### src/rtl/sram_1rw1r_req_ctrl.sv
// Valid/ready front-end for a 1RW+1R SRAM macro: drives macro strobes from accepted requests,
// captures read data one cycle after the macro samples, and returns it through per-port FIFOs.
module sram_1rw1r_req_ctrl #(
   parameter int unsigned ADDR_WIDTH = 4,
   parameter int unsigned DATA_WIDTH = 8,
   parameter int unsigned RSP_DEPTH  = 4
) (
   input  logic                  CLK,
   input  logic                  RST_N,
   input  logic                  a_req_valid,
   output logic                  a_req_ready,
   input  logic                  a_req_write,
   input  logic [ADDR_WIDTH-1:0] a_req_addr,
   input  logic [DATA_WIDTH-1:0] a_req_wdata,
   output logic                  a_rsp_valid,
   input  logic                  a_rsp_ready,
   output logic [DATA_WIDTH-1:0] a_rsp_data,
   input  logic                  b_req_valid,
   output logic                  b_req_ready,
   input  logic [ADDR_WIDTH-1:0] b_req_addr,
   output logic                  b_rsp_valid,
   input  logic                  b_rsp_ready,
   output logic [DATA_WIDTH-1:0] b_rsp_data,
   output logic                  b_conflict,
   output logic                  sram_csb0,
   output logic                  sram_web0,
   output logic [ADDR_WIDTH-1:0] sram_addr0,
   output logic [DATA_WIDTH-1:0] sram_din0,
   input  logic [DATA_WIDTH-1:0] sram_dout0,
   output logic                  sram_csb1,
   output logic [ADDR_WIDTH-1:0] sram_addr1,
   input  logic [DATA_WIDTH-1:0] sram_dout1
);

   localparam int unsigned       CntW     = $clog2(RSP_DEPTH + 1);
   localparam int unsigned       PtrW     = $clog2(RSP_DEPTH);
   localparam logic [CntW-1:0]   DepthCnt = CntW'(RSP_DEPTH);
   localparam logic [PtrW-1:0]   LastPtr  = PtrW'(RSP_DEPTH - 1);

   // Index 0 is port A, index 1 is port B.
   logic [1:0]            req_rdy;
   logic [1:0]            rsp_vld;
   logic [1:0]            pop;
   logic [1:0]            inflight_d;
   logic [1:0]            inflight_q;
   logic [DATA_WIDTH-1:0] push_data [2];
   logic [DATA_WIDTH-1:0] head_data [2];
   logic                  a_fire;
   logic                  b_fire;
   logic                  collide;

   assign push_data[0] = sram_dout0;
   assign push_data[1] = sram_dout1;
   assign pop          = {rsp_vld[1] & b_rsp_ready, rsp_vld[0] & a_rsp_ready};

   for (genvar p = 0; p < 2; p++) begin : g_port
      logic [DATA_WIDTH-1:0] mem_q [RSP_DEPTH];
      logic [PtrW-1:0]       wr_ptr_q;
      logic [PtrW-1:0]       rd_ptr_q;
      logic [CntW-1:0]       cnt_q;
      logic [CntW-1:0]       cnt_d;
      logic [CntW-1:0]       outstanding;
      logic                  push;

      // Data is valid on dout during the cycle after the macro sampled the read.
      assign push         = inflight_q[p];
      assign outstanding  = cnt_q + CntW'(inflight_q[p]);
      assign req_rdy[p]   = RST_N & (outstanding < DepthCnt);
      assign rsp_vld[p]   = RST_N & (cnt_q != '0);
      assign head_data[p] = mem_q[rd_ptr_q];

      always_comb begin
         cnt_d = cnt_q;
         if (push && !pop[p]) begin
            cnt_d = cnt_q + CntW'(1);
         end else if (!push && pop[p]) begin
            cnt_d = cnt_q - CntW'(1);
         end
      end

      always_ff @(posedge CLK or negedge RST_N) begin
         if (!RST_N) begin
            cnt_q    <= '0;
            wr_ptr_q <= '0;
            rd_ptr_q <= '0;
         end else begin
            cnt_q <= cnt_d;
            if (push) wr_ptr_q <= (wr_ptr_q == LastPtr) ? '0 : wr_ptr_q + PtrW'(1);
            if (pop[p]) rd_ptr_q <= (rd_ptr_q == LastPtr) ? '0 : rd_ptr_q + PtrW'(1);
         end
      end

      always_ff @(posedge CLK) begin
         if (push) mem_q[wr_ptr_q] <= push_data[p];
      end

      always_ff @(posedge CLK) begin
         if (RST_N) begin
            assert (!(push && cnt_q == DepthCnt))
               else $error("response fifo %0d pushed while full", p);
         end
      end
   end

   // A has priority; an A write to B's address stalls B so the macro never sees the collision.
   assign a_fire     = a_req_valid & req_rdy[0];
   assign collide    = a_fire & a_req_write & b_req_valid & (b_req_addr == a_req_addr);
   assign b_fire     = b_req_valid & req_rdy[1] & ~collide;
   assign inflight_d = {b_fire, a_fire & ~a_req_write};

   always_ff @(posedge CLK or negedge RST_N) begin
      if (!RST_N) begin
         inflight_q <= '0;
      end else begin
         inflight_q <= inflight_d;
      end
   end

   always_comb begin
      a_req_ready = req_rdy[0];
      b_req_ready = req_rdy[1] & ~collide;
      b_conflict  = collide;
      a_rsp_valid = rsp_vld[0];
      b_rsp_valid = rsp_vld[1];
      a_rsp_data  = head_data[0];
      b_rsp_data  = head_data[1];
      sram_csb0   = ~a_fire;
      sram_web0   = ~(a_fire & a_req_write);
      sram_addr0  = a_fire ? a_req_addr : '0;
      sram_din0   = a_fire ? a_req_wdata : '0;
      sram_csb1   = ~b_fire;
      sram_addr1  = b_fire ? b_req_addr : '0;
   end

endmodule

### config.mk
export PLATFORM = asap7
export DESIGN_NAME = sram_1rw1r_req_ctrl
export DESIGN_NICKNAME = d
export VERILOG_FILES = /design/src/rtl/sram_1rw1r_req_ctrl.sv
export SDC_FILE = /design/constraint.sdc
export NUM_CORES = 1
export LEC_CHECK = 0
export BUFFER_PORTS_ARGS = -buffer_cell BUFx2_ASAP7_75t_R
export CAP_MARGIN = 20
export CORE_UTILIZATION = 45
export CORNER = BC
export CTS_CLUSTER_SIZE = 20
export DETAILED_ROUTE_END_ITERATION = 16
export PLACE_DENSITY = 0.64
export RECOVER_POWER = 25
export SYNTH_ARGS = -nofsm -noshare
export SYNTH_HDL_FRONTEND = slang
export SYNTH_SLANG_ARGS = --single-unit
### constraint.sdc
# times in ps, capacitances in fF
create_clock -name CLK -period 250 [get_ports CLK]
set_clock_uncertainty 15 [all_clocks]
set_input_delay 50 -clock CLK [delete_from_list [all_inputs] [get_ports CLK]]
set_output_delay 50 -clock CLK [all_outputs]
set_load 2 [all_outputs]
== Yosys cells after proc, flatten, opt, wreduce, memory -nomap -nowiden ==
Memories as Yosys holds them, arrays and structs flattened.
Cells that the tools add are included.

* Flip-flop bits (word level): 16
* Bits in latches: 0
* RAM bits: 64
* ROM bits: 0
* Bits of input ports: 39
* Output and inout bits: 40
* Word-level logic and storage cells: 72
* Memories kept: 2

{| class="wikitable"
|+ Memory list
! memory !! depth !! bits a word !! rd ports !! clocked after Yosys merged registers in !! wr ports !! RTL line !! text
|-
| g_port[0].mem_q || 4 || 8 || 1 || 0 || 1 || 57 || <nowiki>logic [DATA_WIDTH-1:0] mem_q [RSP_DEPTH];</nowiki>
|-
| g_port[1].mem_q || 4 || 8 || 1 || 0 || 1 || 57 ||
|}

* Add/sub/neg operators: 10
* Multiply operators: 0
* Divide/modulo/power cells: 0
* $lt $le $gt $ge: 2
* Equal/unequal tests: 5
* Shift operators: 0
* Muxes and demuxes: 15
* Bitwise gates (word level): 19
* Reduce and logical (&&, ||, !) cells: 12

{| class="wikitable"
|+ Operators by type and width
! operator !! number
|-
| 1-bit bitwise AND || 14
|-
| 3-bit 2-to-1 mux || 4
|-
| 2-bit by 1-bit adder with 2-bit output, second input constant || 4
|-
| 2-bit equality test, second input constant || 4
|-
| 2-bit 2-to-1 mux || 4
|-
| 4-bit 2-to-1 mux || 2
|-
| 8-bit 2-to-1 mux || 1
|-
| 3-bit by 1-bit adder with 3-bit output || 2
|-
| 3-bit by 1-bit adder with 3-bit output, second input constant || 2
|-
| 3-bit < comparator, second input constant || 2
|-
| 3-bit nonzero test || 2
|-
| 3-bit by 1-bit subtractor with 3-bit output, second input constant || 2
|-
| 1-bit NOT || 5
|-
| 4-bit equality test || 1
|-
| 1-bit logical AND || 4
|-
| 1-bit zero test || 4
|-
| 1-bit 2-to-1 mux || 4
|-
| 2-bit nonzero test || 2
|}

== Logic depth before layout (Yosys ltp) ==
* Word-level depth: 10
* Depth in mapped cells: 7
* Gate-level depth less buffers: 4

== Worst setup path before layout ==
Ideal clock, no wire load.

* Kind: register to output
* Start point: register g_port[0].cnt_q[0]
* End point: output sram_addr1[0]
* Data arrival time: 160.7 ps
* Required time: 185.0 ps
* Slack: 24.3 ps
* Cell stages (with the launch flop): 5
* Path buffers: 0
* Path through: DFFASRHQNx1 OR3x1 XNOR2x1 OR3x2 AND5x1

* Word-level cells in the longest chain between the ends: 10

{| class="wikitable"
|+ Ends and longest elaborated chain
! element !! RTL line !! text
|-
| start, declared || 60 || <nowiki>logic [CntW-1:0] cnt_q;</nowiki>
|-
| start signal, assigned || 87 || <nowiki>cnt_q <= cnt_d;</nowiki>
|-
| 3-bit by 1-bit adder with 3-bit output || 67 || <nowiki>assign outstanding = cnt_q + CntW'(inflight_q[p]);</nowiki>
|-
| 3-bit < comparator || 68 || <nowiki>assign req_rdy[p] = RST_N & (outstanding < DepthCnt);</nowiki>
|-
| 1-bit bitwise AND || 68 ||
|-
| 1-bit bitwise AND || 106 || <nowiki>assign a_fire = a_req_valid & req_rdy[0];</nowiki>
|-
| 1-bit bitwise AND (3 in a row) || 107 || <nowiki>assign collide = a_fire & a_req_write & b_req_valid & (b_req_addr == a_req_addr);</nowiki>
|-
| 1-bit NOT || 108 || <nowiki>assign b_fire = b_req_valid & req_rdy[1] & ~collide;</nowiki>
|-
| 1-bit bitwise AND || 108 ||
|-
| 4-bit 2-to-1 mux || 132 || <nowiki>sram_addr1 = b_fire ? b_req_addr : '0;</nowiki>
|-
| end, declared || 31 || <nowiki>output logic [ADDR_WIDTH-1:0] sram_addr1,</nowiki>
|}

Every way passes these cells.

== Worst setup path after layout ==
* Start point: register inflight_q[0]
* End point: output sram_addr1[0]

* Word-level cells in the longest chain between the ends: 10

{| class="wikitable"
|+ Ends and longest elaborated chain
! element !! RTL line !! text
|-
| start, declared || 45 || <nowiki>logic [1:0] inflight_q;</nowiki>
|-
| start signal, assigned || 115 || <nowiki>inflight_q <= inflight_d;</nowiki>
|-
| 3-bit by 1-bit adder with 3-bit output || 67 ||
|-
| 3-bit < comparator || 68 ||
|-
| 1-bit bitwise AND || 68 ||
|-
| 1-bit bitwise AND || 106 ||
|-
| 1-bit bitwise AND (3 in a row) || 107 ||
|-
| 1-bit NOT || 108 ||
|-
| 1-bit bitwise AND || 108 ||
|-
| 4-bit 2-to-1 mux || 132 ||
|}

Every way passes these cells.

==> results.cfg <==
[status]
outcome = finished with violations
violations = negative setup slack

[critical_path]
worstPathArrival_ps = 207
crit_family = simple AND/OR/NAND/NOR gates
cp.depth = 5
ff2ff_path_depth = 6
crit_path_max_incr_delay_ps = 45
cp_slowest_cell = DFFASRHQNx1
crit_path_end_kind = output pin
path_buf_inv = 1
crit_path_cell_trace = OR3x1 > XNOR2x1 > OR3x2 > AND5x1 > BUFx3
worstPathRequired_ps = 185
setup.worst_path.start_class = register
crit_fanout = 8
rr_startpoint = inflight_q[0]
setup.worst_path.start = inflight_q[0]
critPathKind = reg2out

[die]
std_cell_rows = 41
coreArea_um2 = 124.3
ios = 79
fp.dieW_um = 13.30
initial_utilization_pct = 46.20
dieArea_um2 = 176.8
die_h_um = 13.30

[timing]
fmax_ghz = 3.670
post-route-min-period_ps = 272.4
drv_slew = 0
max_slew_margin_pct = 63.59
hold_violations = 0
finalCritPeriodShare_pct = 109.0
setup_tns_ps = -300.7
grt_setup_unrepaired = true
finalSetupViolCount = 21
worst_pin_slew_ps = 116.5
worst_slack_ps = -22.45

[detailed_routing]
dr.pass1.iters = 3
drt_iter0_drc = 65
ant_nets = 0
via_per_inst = 6.326
wl_per_cell_um = 1.644
route.detailed.drc = 0
drt_wl_total_um = 1029
vias = 3960

[synth]
synth.most_common_cell = DFFHQNx1
ys_warn_count = 1
async_flop_share_pct = 20.00
synthDistinctLibCells = 28
syn_avg_cell_area_um2 = 0.1318
yosys-top-cells-count = DFFHQNx1 (64), NAND2x1 (53), AO21x1 (49), NOR2x1 (38), INVx1 (35)
synth_top_area_cell = DFFHQNx1
yosysSeqAreaShare_pct = 43.05
synth_area_um2 = 57.45
synthFlopType = DFFHQNx1
synth_top_area_share_pct = 32.49
ys_top_cells_by_area = DFFHQNx1 (32%), DFFASRHQNx1 (11%), NAND2x1 (8.1%)
netlist_instances = 436
ys_ff_latch = 80

[clock_network]
cts_made_buffers = 9
cts_sinks = 80
clk_pin_slew_worst_paths_ps = 18
clk_latency_ps = 47
cts_root_buffer = BUFx4
cts_tree = built
h-tree-depth = 3
cts_buffer_depth = 2

[global_route]
grt_pass1_wl_um = 1748
grt_start_max_net_pins = 26
grt-ovfl-total = 0
grt_usage_pct = 7.484
grt_pass1_vias = 3905

[layout]
area_growth_syn_to_layout_pct = 20.36
multiInputGateArea_um2 = 29.10
layout.cells.non_filler = 626
nets = 578
n_fill_cell = 686
seq_area_um2 = 24.73
antenna-diode-count = 0
drive_gt1_share_pct = 41.91

[power_and_ir_drop]
p_per_area_mw_per_mm2 = 40580
vdd_drop_max_uv = 18340
p_leak_nw = 41.92

[run]
drv_cap = 0

[worst_hold_path]
hold_path.class = in2reg
hp-start = sram_dout0[7]
whs_path_depth = 2

[place]
dp_cells = 600
gp_congestion = 0.5041
dp_hpwl_um = 722.1
port_buffers = 78
dp_worst_setup_slack_ps = 1.287
## cell families after synthesis
logic type	count (synthesis)	share of synthesized area, %
other cells	1	0.07614
flops	80	43.05
buf+inv	63	6.599
compound gates	119	20.94
xor+xnor	18	5.051
simple gates	155	24.29
## final timing paths
check / to / slack [ps]
setup / recovery: sram_addr1[0] / -22
hold / removal: g_port[0].mem_q[0][7] / 3
setup reg to reg: g_port[0].mem_q[0][6] / 36
hold reg to reg: g_port[1].mem_q[3][1] / 30
max in group asynchronous: g_port[1].rd_ptr_q[0] / 196
min in group asynchronous: g_port[1].cnt_q[2] / 7
## power by group
part           switching [W]  internal [W]  leakage (nW)
registers           0.000194      0.000910          11.8
clock network       0.000164      0.000167          1.42
logic               0.000572      0.000798          28.7
total               0.000930       0.00188          41.9
## state kept, by name, summed over array words and instances, names as in the netlist
signal / cells
g_port.cnt_q: 6
g_port.wr_ptr_q: 4
inflight_q: 2
g_port.rd_ptr_q: 4
g_port.mem_q: 64
## layout by cell type (no fill, tap or decap), drive strengths merged
cell	n
DFFHQN	64
OR5	1
NOR2	39
AND2	19
XNOR2	12
AND4	2
INV	37
OR3	10
XOR2	6
AND3	12
NOR3	1
NAND2	53
OAI21	17
NAND3	3
AO21	49
OA21	33
TIEHI	16
OR2	15
AOI211	1
OA211	18
DFFASRHQN	16
BUF	118
AOI21	1
AND5	1
## area by class of cell
| class | count | area share (%) |
|---|---|---|
| tie | 16 | 1.012 |
| clock buffer | 14 | 2.446 |
| multi-input combinational | 293 | 42.09 |
| timing repair buffer | 104 | 12.76 |
| tap | 82 | 3.458 |
| inverter | 35 | 2.299 |
| sequential | 80 | 35.77 |
| clock inverter | 2 | 0.1687 |
## repair_timing
action | 4_1_cts | 5_1_grt
gates cloned | 0 | 1
gates resized for setup | 47 | 8
hold buffers | 1 | 1
setup buffers | 5 | 2
pin swaps | 3 | 14
endpoints found under the hold margin | 16 | 1
setup endpoints to repair | 36 | 38
## routing by layer
layer  vias to the layer above  GRT usage [%]  wire length, µm
M2                        2100          15.66              401
M4                          72          2.954               69
M1                        1610              -                -
M7                           -              0                0
M6                           0              0                0
M3                         178          15.15              498
M5                           0          3.015               60
## metrics by stage
step	power [W]	util [%]	hold WS, ps	cell area [µm²]
6_report	0.002806	55.61	3.330	69.14
5_1_grt	0.002909	55.61	0.6147	69.14
4_1_cts	0.002806	55.19	1.793	68.63
3_5_place_dp	0.002402	52.65	29.81	65.46
3_3_place_gp	0.002393	52.65	29.87	65.46
2_1_floorplan	0.002159	-	18.10	58.10
(Power assumes the default switching activity.)
